### config.mk
export PLATFORM = asap7
export DESIGN_NAME = multicycle_control_flat
export DESIGN_NICKNAME = d
export VERILOG_FILES = /design/src/rtl/multicycle_control_if.sv /design/src/rtl/multicycle_control.sv /design/src/flat_wrapper.sv
export SDC_FILE = /design/constraint.sdc
export NUM_CORES = 1
export LEC_CHECK = 0
export BUFFER_PORTS_ARGS = -buffer_cell BUFx4_ASAP7_75t_R
export CORE_ASPECT_RATIO = 2
export CORE_MARGIN = 1
export CORE_UTILIZATION = 50
export CORNER = TC
export DETAILED_ROUTE_END_ITERATION = 10
export PLACE_DENSITY_LB_ADDON = 0.3
export SETUP_SLACK_MARGIN = 2.0
export SYNTH_ARGS = -nofsm -noshare
export SYNTH_HDL_FRONTEND = slang
export SYNTH_SLANG_ARGS = --single-unit
### constraint.sdc
# times in ps, capacitances in fF
create_clock -name clk -period 327 [get_ports clk]
set_input_delay 49.05 -clock clk [delete_from_list [all_inputs] [get_ports clk]]
set_output_delay 49.05 -clock clk [all_outputs]
set_load 2 [all_outputs]
### src/rtl/multicycle_control_if.sv
// Control bundle between the multi-cycle sequencer and the MIPS datapath.
// Latency: n/a (wires only); master = sequencer, slave = datapath/memory side.
// Backpressure: mem_ready from the memory stalls the sequencer; Illegal exists only with CTRL_ILLEGAL_TRAP_EN.
interface multicycle_control_if #(
  parameter int ALUOP_W = 6
);
  logic [5:0]         opcode;
  logic [5:0]         funct;
  logic               zero;
  logic               mem_ready;
  logic               PCWrite;
  logic               PCWriteCond;
  logic               IorD;
  logic               MemRead;
  logic               MemWrite;
  logic               IRWrite;
  logic [1:0]         RegDst;
  logic [1:0]         MemtoReg;
  logic               RegWrite;
  logic               ALUSrcA;
  logic [1:0]         ALUSrcB;
  logic [1:0]         PCSource;
  logic [ALUOP_W-1:0] ALUOp;
  logic               InstrDone;
  logic               MemFault;
`ifdef CTRL_ILLEGAL_TRAP_EN
  logic               Illegal;
`endif

  modport master (
    input  opcode, funct, zero, mem_ready,
    output PCWrite, PCWriteCond, IorD, MemRead, MemWrite, IRWrite,
           RegDst, MemtoReg, RegWrite, ALUSrcA, ALUSrcB, PCSource,
           ALUOp, InstrDone, MemFault
`ifdef CTRL_ILLEGAL_TRAP_EN
    , output Illegal
`endif
  );

  modport slave (
    output opcode, funct, zero, mem_ready,
    input  PCWrite, PCWriteCond, IorD, MemRead, MemWrite, IRWrite,
           RegDst, MemtoReg, RegWrite, ALUSrcA, ALUSrcB, PCSource,
           ALUOp, InstrDone, MemFault
`ifdef CTRL_ILLEGAL_TRAP_EN
    , input Illegal
`endif
  );
endinterface

### src/rtl/multicycle_control.sv
// Multi-cycle MIPS sequencer (FETCH/DECODE/EXECUTE/MEM/WB); optional illegal-opcode trap via CTRL_ILLEGAL_TRAP_EN.
// Latency: LW 5, SW/R-type/XORI 4, BNE/J/JAL/JR/NOOP 3 cycles at zero memory wait; outputs are a Moore decode of state.
// Backpressure: FETCH/MEMRD/MEMWR hold their request until mem_ready; WAIT_MAX waits pulse MemFault and retry.
module multicycle_control #(
  parameter int ALUOP_W  = 6,
  parameter int WAIT_MAX = 15
) (
  input  logic                 clk,
  input  logic                 reset_n,
  multicycle_control_if.master bus
);

  localparam logic [ALUOP_W-1:0] ALU_ADD = ALUOP_W'(6'b100000);
  localparam logic [ALUOP_W-1:0] ALU_SUB = ALUOP_W'(6'b100010);
  localparam logic [ALUOP_W-1:0] ALU_XOR = ALUOP_W'(6'b100110);
  localparam logic [ALUOP_W-1:0] ALU_NOP = ALUOP_W'(6'b101100);

  localparam logic [5:0] OP_R    = 6'b000000;
  localparam logic [5:0] OP_LW   = 6'b100011;
  localparam logic [5:0] OP_SW   = 6'b101011;
  localparam logic [5:0] OP_J    = 6'b000010;
  localparam logic [5:0] OP_JAL  = 6'b000011;
  localparam logic [5:0] OP_BNE  = 6'b000101;
  localparam logic [5:0] OP_XORI = 6'b001110;
  localparam logic [5:0] FN_ADD  = 6'b100000;
  localparam logic [5:0] FN_SUB  = 6'b100010;
  localparam logic [5:0] FN_SLT  = 6'b101010;
  localparam logic [5:0] FN_JR   = 6'b001000;
  localparam logic [5:0] FN_NOP  = 6'b000000;

  localparam int            CW      = $clog2(WAIT_MAX + 1);
  localparam logic [CW-1:0] CNT_MAX = CW'(WAIT_MAX);

  typedef enum logic [3:0] {
    FETCH, DECODE, MEMADR, MEMRD, MEMWB, MEMWR, REX, RWB,
    IEX, IWB, BRANCH, JUMP, JALS, JRS, NOPS, HALT
  } state_t;

  state_t        state, state_nxt;
  logic          started;   // low from reset until the first posedge after release
  logic [CW-1:0] cnt;
  logic [5:0]    fn_q;      // funct captured in DECODE, drives ALUOp for R-type
  logic          lw_q;      // MEMADR branches to MEMRD (LW) or MEMWR (SW)
  logic          waiting;
  logic          fault;

  assign waiting = started && (state == FETCH || state == MEMRD || state == MEMWR);
  // Completion beats the limit: fault only when this cycle is itself a wait.
  assign fault   = waiting && !bus.mem_ready && (cnt == CNT_MAX);

  // State register; reset forces FETCH and masks all outputs for one cycle.
  always_ff @(posedge clk or negedge reset_n) begin
    if (!reset_n) begin
      state   <= FETCH;
      started <= 1'b0;
    end else begin
      started <= 1'b1;
      state   <= state_nxt;
    end
  end

  // Memory wait counter and DECODE-time instruction fields.
  always_ff @(posedge clk or negedge reset_n) begin
    if (!reset_n) begin
      cnt  <= '0;
      fn_q <= '0;
      lw_q <= 1'b0;
    end else begin
      if (waiting && !bus.mem_ready && !fault) cnt <= cnt + 1'b1;
      else                                     cnt <= '0;
      if (started && state == DECODE) begin
        fn_q <= bus.funct;
        lw_q <= (bus.opcode == OP_LW);
      end
    end
  end

  // Next-state and Moore output decode; defaults are the idle/reset values.
  always_comb begin
    state_nxt       = state;
    bus.PCWrite     = 1'b0;
    bus.PCWriteCond = 1'b0;
    bus.IorD        = 1'b0;
    bus.MemRead     = 1'b0;
    bus.MemWrite    = 1'b0;
    bus.IRWrite     = 1'b0;
    bus.RegDst      = 2'd0;
    bus.MemtoReg    = 2'd0;
    bus.RegWrite    = 1'b0;
    bus.ALUSrcA     = 1'b0;
    bus.ALUSrcB     = 2'd0;
    bus.PCSource    = 2'd0;
    bus.ALUOp       = ALU_NOP;
    bus.InstrDone   = 1'b0;
    bus.MemFault    = fault;
`ifdef CTRL_ILLEGAL_TRAP_EN
    bus.Illegal     = 1'b0;
`endif
    if (started) begin
      case (state)
        FETCH: begin
          bus.MemRead = 1'b1;
          bus.ALUSrcB = 2'd1;
          bus.ALUOp   = ALU_ADD;
          if (bus.mem_ready) begin
            bus.IRWrite = 1'b1;
            bus.PCWrite = 1'b1;
            state_nxt   = DECODE;
          end
        end
        DECODE: begin
          bus.ALUSrcB = 2'd2;
          bus.ALUOp   = ALU_ADD;
`ifdef CTRL_ILLEGAL_TRAP_EN
          state_nxt   = HALT;
`else
          state_nxt   = NOPS;
`endif
          case (bus.opcode)
            OP_LW, OP_SW: state_nxt = MEMADR;
            OP_XORI:      state_nxt = IEX;
            OP_BNE:       state_nxt = BRANCH;
            OP_J:         state_nxt = JUMP;
            OP_JAL:       state_nxt = JALS;
            OP_R: begin
              case (bus.funct)
                FN_ADD, FN_SUB, FN_SLT: state_nxt = REX;
                FN_JR:                  state_nxt = JRS;
                FN_NOP:                 state_nxt = NOPS;
                default:                ;
              endcase
            end
            default: ;
          endcase
        end
        MEMADR: begin
          bus.ALUSrcA = 1'b1;
          bus.ALUSrcB = 2'd2;
          bus.ALUOp   = ALU_ADD;
          state_nxt   = lw_q ? MEMRD : MEMWR;
        end
        MEMRD: begin
          bus.IorD    = 1'b1;
          bus.MemRead = 1'b1;
          if (bus.mem_ready) state_nxt = MEMWB;
        end
        MEMWB: begin
          bus.MemtoReg  = 2'd1;
          bus.RegWrite  = 1'b1;
          bus.InstrDone = 1'b1;
          state_nxt     = FETCH;
        end
        MEMWR: begin
          bus.IorD     = 1'b1;
          bus.MemWrite = 1'b1;
          if (bus.mem_ready) begin
            bus.InstrDone = 1'b1;
            state_nxt     = FETCH;
          end
        end
        REX: begin
          bus.ALUSrcA = 1'b1;
          bus.ALUOp   = ALUOP_W'(fn_q);
          state_nxt   = RWB;
        end
        RWB: begin
          bus.RegDst    = 2'd1;
          bus.RegWrite  = 1'b1;
          bus.ALUOp     = ALUOP_W'(fn_q);
          bus.InstrDone = 1'b1;
          state_nxt     = FETCH;
        end
        IEX: begin
          bus.ALUSrcA = 1'b1;
          bus.ALUSrcB = 2'd3;
          bus.ALUOp   = ALU_XOR;
          state_nxt   = IWB;
        end
        IWB: begin
          bus.RegWrite  = 1'b1;
          bus.ALUOp     = ALU_XOR;
          bus.InstrDone = 1'b1;
          state_nxt     = FETCH;
        end
        BRANCH: begin
          bus.ALUSrcA     = 1'b1;
          bus.ALUOp       = ALU_SUB;
          bus.PCWriteCond = 1'b1;
          bus.PCSource    = 2'd1;
          bus.InstrDone   = 1'b1;
          state_nxt       = FETCH;
        end
        JUMP: begin
          bus.PCWrite   = 1'b1;
          bus.PCSource  = 2'd2;
          bus.InstrDone = 1'b1;
          state_nxt     = FETCH;
        end
        JALS: begin
          // Link value is the PC already advanced by FETCH.
          bus.PCWrite   = 1'b1;
          bus.PCSource  = 2'd2;
          bus.RegDst    = 2'd2;
          bus.MemtoReg  = 2'd2;
          bus.RegWrite  = 1'b1;
          bus.InstrDone = 1'b1;
          state_nxt     = FETCH;
        end
        JRS: begin
          bus.PCWrite   = 1'b1;
          bus.PCSource  = 2'd3;
          bus.InstrDone = 1'b1;
          state_nxt     = FETCH;
        end
        NOPS: begin
          bus.InstrDone = 1'b1;
          state_nxt     = FETCH;
        end
        HALT: begin
`ifdef CTRL_ILLEGAL_TRAP_EN
          bus.Illegal = 1'b1;
`endif
          state_nxt = HALT;
        end
        default: state_nxt = FETCH;
      endcase
    end
  end

endmodule

### src/flat_wrapper.sv
// flat-port wrapper written by rule: the top's interface ports become plain ports
module multicycle_control_flat 
#(
  parameter int ALUOP_W  = 6,
  parameter int WAIT_MAX = 15
)
  (clk, reset_n, bus_opcode, bus_funct, bus_zero, bus_mem_ready, bus_PCWrite, bus_PCWriteCond, bus_IorD, bus_MemRead, bus_MemWrite, bus_IRWrite, bus_RegDst, bus_MemtoReg, bus_RegWrite, bus_ALUSrcA, bus_ALUSrcB, bus_PCSource, bus_ALUOp, bus_InstrDone, bus_MemFault);
  multicycle_control_if #(.ALUOP_W(ALUOP_W)) bus_i ();
  input  logic clk;
  input  logic reset_n;
  input wire logic [$bits(bus_i.opcode)-1:0] bus_opcode;
  input wire logic [$bits(bus_i.funct)-1:0] bus_funct;
  input wire logic [$bits(bus_i.zero)-1:0] bus_zero;
  input wire logic [$bits(bus_i.mem_ready)-1:0] bus_mem_ready;
  output wire logic [$bits(bus_i.PCWrite)-1:0] bus_PCWrite;
  output wire logic [$bits(bus_i.PCWriteCond)-1:0] bus_PCWriteCond;
  output wire logic [$bits(bus_i.IorD)-1:0] bus_IorD;
  output wire logic [$bits(bus_i.MemRead)-1:0] bus_MemRead;
  output wire logic [$bits(bus_i.MemWrite)-1:0] bus_MemWrite;
  output wire logic [$bits(bus_i.IRWrite)-1:0] bus_IRWrite;
  output wire logic [$bits(bus_i.RegDst)-1:0] bus_RegDst;
  output wire logic [$bits(bus_i.MemtoReg)-1:0] bus_MemtoReg;
  output wire logic [$bits(bus_i.RegWrite)-1:0] bus_RegWrite;
  output wire logic [$bits(bus_i.ALUSrcA)-1:0] bus_ALUSrcA;
  output wire logic [$bits(bus_i.ALUSrcB)-1:0] bus_ALUSrcB;
  output wire logic [$bits(bus_i.PCSource)-1:0] bus_PCSource;
  output wire logic [$bits(bus_i.ALUOp)-1:0] bus_ALUOp;
  output wire logic [$bits(bus_i.InstrDone)-1:0] bus_InstrDone;
  output wire logic [$bits(bus_i.MemFault)-1:0] bus_MemFault;
  assign bus_i.opcode = bus_opcode;
  assign bus_i.funct = bus_funct;
  assign bus_i.zero = bus_zero;
  assign bus_i.mem_ready = bus_mem_ready;
  assign bus_PCWrite = bus_i.PCWrite;
  assign bus_PCWriteCond = bus_i.PCWriteCond;
  assign bus_IorD = bus_i.IorD;
  assign bus_MemRead = bus_i.MemRead;
  assign bus_MemWrite = bus_i.MemWrite;
  assign bus_IRWrite = bus_i.IRWrite;
  assign bus_RegDst = bus_i.RegDst;
  assign bus_MemtoReg = bus_i.MemtoReg;
  assign bus_RegWrite = bus_i.RegWrite;
  assign bus_ALUSrcA = bus_i.ALUSrcA;
  assign bus_ALUSrcB = bus_i.ALUSrcB;
  assign bus_PCSource = bus_i.PCSource;
  assign bus_ALUOp = bus_i.ALUOp;
  assign bus_InstrDone = bus_i.InstrDone;
  assign bus_MemFault = bus_i.MemFault;
  multicycle_control #(.ALUOP_W(ALUOP_W), .WAIT_MAX(WAIT_MAX)) u_core (.clk(clk), .reset_n(reset_n), .bus(bus_i));
endmodule
# --- Yosys cells after proc, flatten, opt, wreduce, memory -nomap -nowiden ---
# Cells that the tools add are included.
op_classes:
  addsub: 1
  eq_ne: 29
  n_mux: 37
  n_reduce_logical: 25
ops:
  columns: ["cell", "n"]
  rows:
  - ["4-bit equality test, second input constant", 9]
  - ["4-bit one-hot mux with 9 select lines", 1]
  - ["6-bit equality test, second input constant", 5]
  - ["4-bit one-hot mux with 6 select lines", 1]
  - ["6-bit one-hot mux with 4 select lines", 1]
  - ["1-bit two-way mux", 17]
  - ["4-bit by 3-bit equality test with 1-bit output, second input constant", 4]
  - ["4-bit two-way mux", 4]
  - ["2-bit OR reduction", 7]
  - ["6-bit by 2-bit equality test with 1-bit output, second input constant", 2]
  - ["6-bit by 4-bit equality test with 1-bit output, second input constant", 2]
  - ["2-bit one-hot mux with 3 select lines", 2]
  - ["3-bit OR reduction", 3]
  - ["4-bit by 2-bit equality test with 1-bit output, second input constant", 2]
  - ["2-bit two-way mux", 4]
  - ["2-bit one-hot mux with 2 select lines", 2]
  - ["4-bit one-hot mux with 2 select lines", 1]
  - ["4-bit OR reduction", 2]
  - ["8-bit OR reduction", 1]
  - ["6-bit by 3-bit equality test with 1-bit output, second input constant", 1]
  - ["6-bit zero test", 1]
  - ["6-bit two-way mux", 1]
  - ["2-bit != test, second input constant", 3]
  - ["1-bit logical AND", 5]
  - ["other kinds (8)", 11]
word_totals:
  ff_bits: 16
  out_inout_bits: 24
  word_cells: 97

# --- Longest topological paths before layout ---
# Gate-level depths: netlist of run 1.
depth:
  word_depth: 9
  mapped_depth: 7
  ltp_nobuf: 5

# --- Least setup slack after synthesis of run 1 ---
# OpenSTA, ideal clock, no wires.
synth_path:
  kind: "register to output"
  from: "register u_core.state[1]"
  to: "output port bus_ALUOp[5]"
  arrival_time_ps: 214.5
  slack_ps: 63.4
  path_stages_with_launch: 5
  path_buffers: 2
  cell_sequence: "DFFASRHQNx1 > BUFx2 > BUFx2 > OR4x1 > OR2x2"
synth_between:
  elab_chain_len: 4
synth_rtl:
  columns: ["element", "line_no", "text"]
  rows:
  - ["start: declaration", "multicycle_control.sv:39", "state_t state, state_nxt;"]
  - ["start signal: assignment", "multicycle_control.sv:58", "state <= state_nxt;"]
  - ["4-bit by 2-bit equality test with 1-bit output, or another cell as far along", "multicycle_control.sv:100", "case (state)"]
  - ["3-bit OR reduction (no line) or 2-bit OR reduction (tied branches)", null, null]
  - ["6-bit one-hot mux with 4 select lines (*)", "multicycle_control.sv:100", null]
  - ["6-bit two-way mux (*)", "multicycle_control.sv:99", "if (started) begin"]
  - ["end: declaration", "flat_wrapper.sv:27", "output wire logic [$bits(bus_i.ALUOp)-1:0] bus_ALUOp;"]
# Mark *: on every way between the ends. The rest lies on a longest branch, timed or not.

# --- Worst setup path in the final report of run 1 ---
layout_path:
  from: "register u_core.state[0]"
  to: "output port bus_MemFault"
layout_between:
  elab_chain_len: 6
layout_rtl:
  columns: ["element", "line_no", "text"]
  rows:
  - ["4-bit by 2-bit equality test with 1-bit output or 4-bit zero test (tied branches)", "multicycle_control.sv:47", "assign waiting = started && (state == FETCH || state == MEMRD || state == MEMWR);"]
  - ["1-bit logical OR", "multicycle_control.sv:47", null]
  - ["1-bit logical OR (*)", "multicycle_control.sv:47", null]
  - ["1-bit logical AND (*)", "multicycle_control.sv:47", null]
  - ["1-bit logical AND (*) (2 in a row)", "multicycle_control.sv:49", "assign fault = waiting && !bus.mem_ready && (cnt == CNT_MAX);"]
  - ["end: declaration", "flat_wrapper.sv:29", "output wire logic [$bits(bus_i.MemFault)-1:0] bus_MemFault;"]
# Marks and branches as above.

==> metrics.txt, run 1 <==
detailed-route wire length per cell=1.510 um; total of warnings raised by yosys=1; CP peak stage delay=72 ps; DR vias/cell=5.852; wire length on M2=131 um; H-tree levels=1; Post-layout nets=252; portion of the post-synthesis area used by sequential elements=30.08%; port buffer count=38; MaxCap Viol Count=0; die extent in x=6.490 um; worst setup path category=flop to output port; worst endpoint data arrival time=271 ps; Post-synth top flop=DFFASRHQNx1_ASAP7_75t_R; gp weighted congestion=0.5269; initial core utilization=52.71%; final antenna-violating net count=0; Clock Skews=2.803 ps; vias in the first global route=1692; Static Leakage=23.08 nW; Detailed Route Iter0 Violations=82; M4 Wirelength=37 um; worst voltage drop across the vdd grid=6.277 mV; growth of design area from synthesis to finish=37.31%; Antenna Cells=0; unrepaired setup endpoints after global routing=yes; Bufs on Longest Clock Path=2; sort of element at the start of the critical path=flop; average footprint of a synthesized cell=0.1186 um^2; clock root buffer=BUFx2_ASAP7_75t_R; Std-Cell Rows=32; Power Dens Cells=17390 mW/mm^2; Seq cells post-synth=16; outcome=finished clean; height of the die=10.98 um; biggest fanout along the worst timing path=5; largest net degree at the start of global routing=17; die footprint=71.26 um^2; clock latency reported for the late side of the worst-skew pair=42 ps; I/O pin count=40; shortest period the worst path allows=319.7 ps; CP top delay family=flip-flops; total setup violations reported at the end of the flow=0; TritonCTS clock tree=built; total via count after detailed routing=1744; # clock sinks=16; final worst path period share=97.76%; Critical Path, Cell by Cell=BUFx6f > XNOR2x1 > AO22x2 > AND3x4 > AND2x4 > BUFx4; combined global-route utilization of all metal layers=7.752%; GRT overflow=0; first-pass GRT wire length=734 um; Hold Path Class=input port to asynchronous set/reset pin; area of the mapped netlist=20.16 um^2; number of distinct library cell variants in the gate-level netlist after synthesis=32; final wirelength=450 um; total CTS buffers=3; cell with the largest stage delay on the worst path=DFFASRHQNx1_ASAP7_75t_R; post-layout total power=0.4814 mW; Bufs and invs on worst path=2; Std-Cell Core Area=38.26 um^2; final count of pins violating max slew=0; final hold vios=0; Max Clock Freq=3.128 GHz; synthesized netlist cell count=170; fraction of layout instances using a drive strength above 1=44.02%; setup total negative slack=0 ps; Post-synth ARST share=100.0%; required time of the critical path=278 ps; half-perimeter wire length after placement=368.1 um; transition time of the tightest slew-check pin=63.97 ps; CTS clk-pin slew, worst paths=26 ps; DRC violation count after routing=0; number of optimization iterations in the first detailed-route pass=3; DR WL M3=263 um; kind of end point of the critical path=output port; Worst slew margin=80.01%
-- cells in the mapped netlist, drive strengths merged (2+ instances only) --
cell,n,area [um^2]
INV,19,0.8602
OA21,7,0.7144
OR4,7,0.7144
AND2,16,1.400
OA22,2,0.2916
AO221,2,0.2916
AND4,3,0.3062
NAND2,9,0.7873
BUF,11,1.050
OR2,6,0.5249
NOR2,13,1.137
OR5,3,0.3499
DFFASRHQN,16,6.065
OAI21,2,0.2333
AO21,19,1.691
OA211,2,0.2333
AO32,2,0.2333
AND3,12,1.064
OR3,9,0.7873
XOR2,3,0.4811
-- cells in the final DEF (no fill, tap or decap), types with 2 or more instances in the layout --
cell and n:
NAND2x1_ASAP7_75t_R 9, BUFx4_ASAP7_75t_R 38, BUFx6f_ASAP7_75t_R 2, AND2x2_ASAP7_75t_R 15, OA21x2_ASAP7_75t_R 7, TIEHIx1_ASAP7_75t_R 17, AND4x1_ASAP7_75t_R 3, AND3x1_ASAP7_75t_R 10
OR3x1_ASAP7_75t_R 9, BUFx3_ASAP7_75t_R 13, AO21x2_ASAP7_75t_R 2, OR2x2_ASAP7_75t_R 6, BUFx4f_ASAP7_75t_R 2, OA22x2_ASAP7_75t_R 2, NOR2x1_ASAP7_75t_R 13, OA211x2_ASAP7_75t_R 2
BUFx2_ASAP7_75t_R 4, OAI21x1_ASAP7_75t_R 2, OR4x1_ASAP7_75t_R 7, AO32x1_ASAP7_75t_R 2, OR5x1_ASAP7_75t_R 3, DFFASRHQNx1_ASAP7_75t_R 16, XOR2x2_ASAP7_75t_R 3, AO221x1_ASAP7_75t_R 2
AO21x1_ASAP7_75t_R 17, INVx1_ASAP7_75t_R 17, INVx2_ASAP7_75t_R 2
-- cell families (layout without fill, tap and decap cells) --
kind of cell / after synthesis / after routing / synth area share [%]
simple gates: 78 / 78 / 35.07
compound gates: 41 / 41 / 21.91
buf+inv: 30 / 78 / 9.472
flops: 16 / 16 / 30.08
xor+xnor: 4 / 4 / 3.254
other cells: 1 / 17 / 0.2169
-- per-layer routing --
metal	global-route usage, %	part of all wire [%]	up-vias
M4	2.425	8.2	26
M6	0	0	0
M3	18.50	58	106
M2	13.56	29	915
M5	2.568	3.8	0
M7	0	0	-
M1	-	-	697
-- what timing repair did --
action | in CTS | in global routing
hold endpoints to repair | 0 | 0
gates cloned | 0 | 1
resized for setup | 2 | 5
pin swaps | 0 | 1
endpoints found under the setup margin | 9 | 2
setup buffers | 4 | 5
hold buffers | 0 | 0
-- stage by stage --
stage / setup WS, ps / utilization, % / instance area [um^2] / cells / hold slack, ps
after floorplan: 63.43 / - / 20.86 / 186 / 27.89
after global placement: 24.55 / 68.64 / 26.26 / 285 / 56.24
after detailed placement: 22.63 / 68.64 / 26.26 / 285 / 56.55
after CTS: 1.646 / 70.43 / 26.94 / 292 / 5.409
after global routing: 0.003386 / 72.37 / 27.69 / 298 / 3.863
final: 7.318 / 72.37 / 27.69 / 298 / 5.874
-- layout make-up --
| type | count | area, um^2 |
|---|---|---|
| Tap cell | 64 | 1.866 |
| Tie cell | 17 | 0.7436 |
| Timing Repair Buffer | 56 | 5.613 |
| Inverter | 19 | 0.8602 |
| Clock buffer | 3 | 0.2187 |
| Fill cell | 222 | 10.57 |
| Multi-Input combinational cell | 123 | 12.32 |
| Sequential cell | 16 | 6.065 |
-- path summary, 6_finish.rpt --
check	start	end	slack (ps)	cells after the start
max	u_core.state[0]	bus_MemFault	7	6
min	reset_n	u_core.cnt[3]	6	1
max in group asynchronous	reset_n	u_core.fn_q[4]	305	1
min reg2reg	u_core.lw_q	u_core.lw_q	58	1
min in group clk	bus_funct[2]	u_core.fn_q[2]	33	2
max reg2reg	u_core.state[0]	u_core.state[1]	46	6
-- power breakdown --
part	switching, mW	internal (mW)	leakage [nW]	total (mW)
Combinational	0.164	0.192	20.2	0.356
Clock	0.0162	0.00955	0.205	0.0258
Sequential	0.0183	0.0816	2.68	0.0999
Total	0.198	0.283	23.1	0.481
-- registers in the layout, summed over array words and instances (netlist names) --
signal and flops:
u_core.fn_q 6, u_core.cnt 4, u_core.state 4, u_core.lw_q 1, u_core.started 1
Note: power is estimated with default switching activity, not from simulation.
==> run 2, diff against run 1 <==
CORE_UTILIZATION = 35   (was 50)
REMOVE_ABC_BUFFERS = 1   (was default)
==> run 2 against run 1 <==
  * Cell count rose by 6.4%
  * Power rose by 7.6%
  * Count of clock-buffer cells in the layout is 1 higher
  * Non-clock buffer count rose by 4
  * Critical path depth unchanged
  * Die area rose by 32%
  * Critical path type unchanged
==> metrics.txt, run 2 (same netlist as run 1, synthesis figures left out) <==
outcome=finished clean; transition time of the tightest slew-check pin=64.12 ps (+0.1518 ps); largest net degree at the start of global routing=17 (unchanged); Bufs and invs on worst path=3 (+1); reg2reg path depth=7 (+1); DRC violation count after routing=0 (unchanged); gp weighted congestion=0.5142 (-2.4%); Power Dens Cells=17910 mW/mm^2 (+3.0%); tightest hold margin=1.561 ps (-4.313 ps); TritonCTS clock tree=built; Bufs on Longest Clock Path=2 (unchanged); # clock sinks=16 (unchanged); total setup violations reported at the end of the flow=0 (unchanged); Worst slew margin=79.96% (about the same); worst r2r src=u_core.state[2]; Std-Cell Rows=39 (+22%); setup total negative slack=0 ps (unchanged); kind of end point of the critical path=output port; half-perimeter wire length after placement=373.1 um (+1.4%); clock root buffer=BUFx2_ASAP7_75t_R; design area=28.91 um^2 (+4.4%); CP peak stage delay=69 ps (-3 ps); height of the die=12.73 um (+16%); number of optimization iterations in the first detailed-route pass=2 (-1); shortest period the worst path allows=315.1 ps (-4.577 ps); Critical Path, Cell by Cell=BUFx3 > BUFx6f > OR3x1 > AO21x1 > AND4x1 > BUFx4; Antenna Cells=0 (unchanged); # placed instances=300 (+5.3%); final hold vios=0 (unchanged); DR vias/cell=5.539 (-5.3%); combined global-route utilization of all metal layers=6.262% (-1.5 points); Clock Skews=3.307 ps (+0.5035 ps); I/O pin count=40 (unchanged); max FFs per register=6 (unchanged); initial core utilization=36.18% (-17 points); clock latency reported for the late side of the worst-skew pair=45 ps (+3 ps); final core utilization=51.88% (-20 points); Biggest register=u_core.fn_q; port buffer count=38 (unchanged); final worst path period share=96.36% (-1.4 points); worst setup path category=flop to output port; CTS clk-pin slew, worst paths=29 ps (+3 ps); Std-Cell Core Area=55.72 um^2 (+46%); detailed-route wire length per cell=1.442 um (-4.5%); unrepaired setup endpoints after global routing=no; commonest cells after routing, fill and taps aside=BUFx4_ASAP7_75t_R (36), AO21x1_ASAP7_75t_R (17), BUFx3_ASAP7_75t_R (17), TIEHIx1_ASAP7_75t_R (17); cell with the largest stage delay on the worst path=DFFASRHQNx1_ASAP7_75t_R; hold buffers post-CTS=0 (unchanged); vias in the first global route=1741 (+2.9%); number of fill cells=327 (+47%); GRT overflow=0 (unchanged); H-tree levels=1 (unchanged); total via count after detailed routing=1756 (+0.69%); Post-DP Area=26.75 um^2 (+1.9%); MaxCap Viol Count=0 (unchanged); final antenna-violating net count=0 (unchanged); worst endpoint data arrival time=266 ps (-5 ps); final count of pins violating max slew=0 (unchanged); most common cell after layout, fill and taps aside=BUFx4_ASAP7_75t_R; Max Clock Freq=3.174 GHz (+1.5%); Static Leakage=24.39 nW (+5.7%); total CTS buffers=3 (unchanged); die footprint=93.81 um^2 (+32%); biggest fanout along the worst timing path=5 (unchanged); die extent in x=7.367 um (+14%); Detailed Route Iter0 Violations=39 (-52%); required time of the critical path=278 ps (about the same); registers with the most flip-flops=u_core.fn_q: 6 flops, u_core.cnt: 4 flops, u_core.state: 4 flops; post-route insts no fill=317 (+6.4%); worst voltage drop across the vdd grid=6.915 mV (+10%); growth of design area from synthesis to finish=43.38%; r2r endpoint=u_core.state[1]; minimum setup slack among reg-to-reg paths=56 ps (+10 ps); final wirelength=457 um (+1.6%); Post-layout nets=256 (+1.6%); CP top delay family=buffers and inverters; fraction of layout instances using a drive strength above 1=45.61% (+1.6 points); first-pass GRT wire length=760 um (+3.5%); sort of element at the start of the critical path=flop; Hold Path Class=input port to asynchronous set/reset pin
run 2: how the worst max path moves through the flow:
| stage | start | end | slack, ps | cells after the start |
|---|---|---|---|---|
| 4_1_cts | u_core.state[0] | bus_MemFault | 5 | 6 |
| 3_3_place_gp | u_core.state[1] | u_core.lw_q | 32 | 5 |
| 6_report | u_core.state[0] | bus_InstrDone | 12 | 6 |
| 5_1_grt | u_core.state[0] | bus_InstrDone | 2 | 7 |
| 2_1_floorplan | u_core.state[1] | u_core.lw_q | 7 | 5 |
| 3_5_place_dp | u_core.state[1] | u_core.lw_q | 30 | 5 |
run 2: final cells by class:
type | instances | area, um^2 | area share [%]
well taps | 78 | 2.274 | 7.867
flip-flops and latches | 16 | 6.065 | 20.98
multi-input cells | 123 | 12.44 | 43.02
repair buffers | 60 | 6.094 | 21.08
inverters | 19 | 0.9040 | 3.127
clock buffers | 4 | 0.3937 | 1.362
tie cells | 17 | 0.7436 | 2.572
run 2: where the power goes:
group | internal [mW] | switching, mW | leakage (nW) | total (mW)
clock | 0.0197 | 0.0188 | 0.443 | 0.0384
combinational | 0.210 | 0.173 | 21.3 | 0.383
sequential | 0.0815 | 0.0147 | 2.68 | 0.0962
total | 0.312 | 0.206 | 24.4 | 0.518
run 2: per-stage QoR:
stage | worst slack (ps) | total power [mW]
2_1_floorplan | 6.589 | 0.3348
3_3_place_gp | 31.52 | 0.4210
3_5_place_dp | 29.57 | 0.4222
4_1_cts | 4.923 | 0.4926
5_1_grt | 2.313 | 0.5390
6_report | 11.90 | 0.5178
run 2: repair_timing:
action,in CTS,in global routing
resized for setup,3,11
setup endpoints to repair,10,5
setup buffers,10,3
pin swaps,0,3
run 2: routing by layer:
layer	routed length (um)	vias up	global-route usage (%)
M1	-	706	-
M2	141	949	10.84
M3	258	81	14.35
M4	37	20	1.718
M5	20	0	3.022
M6	0	0	0
M7	0	-	0
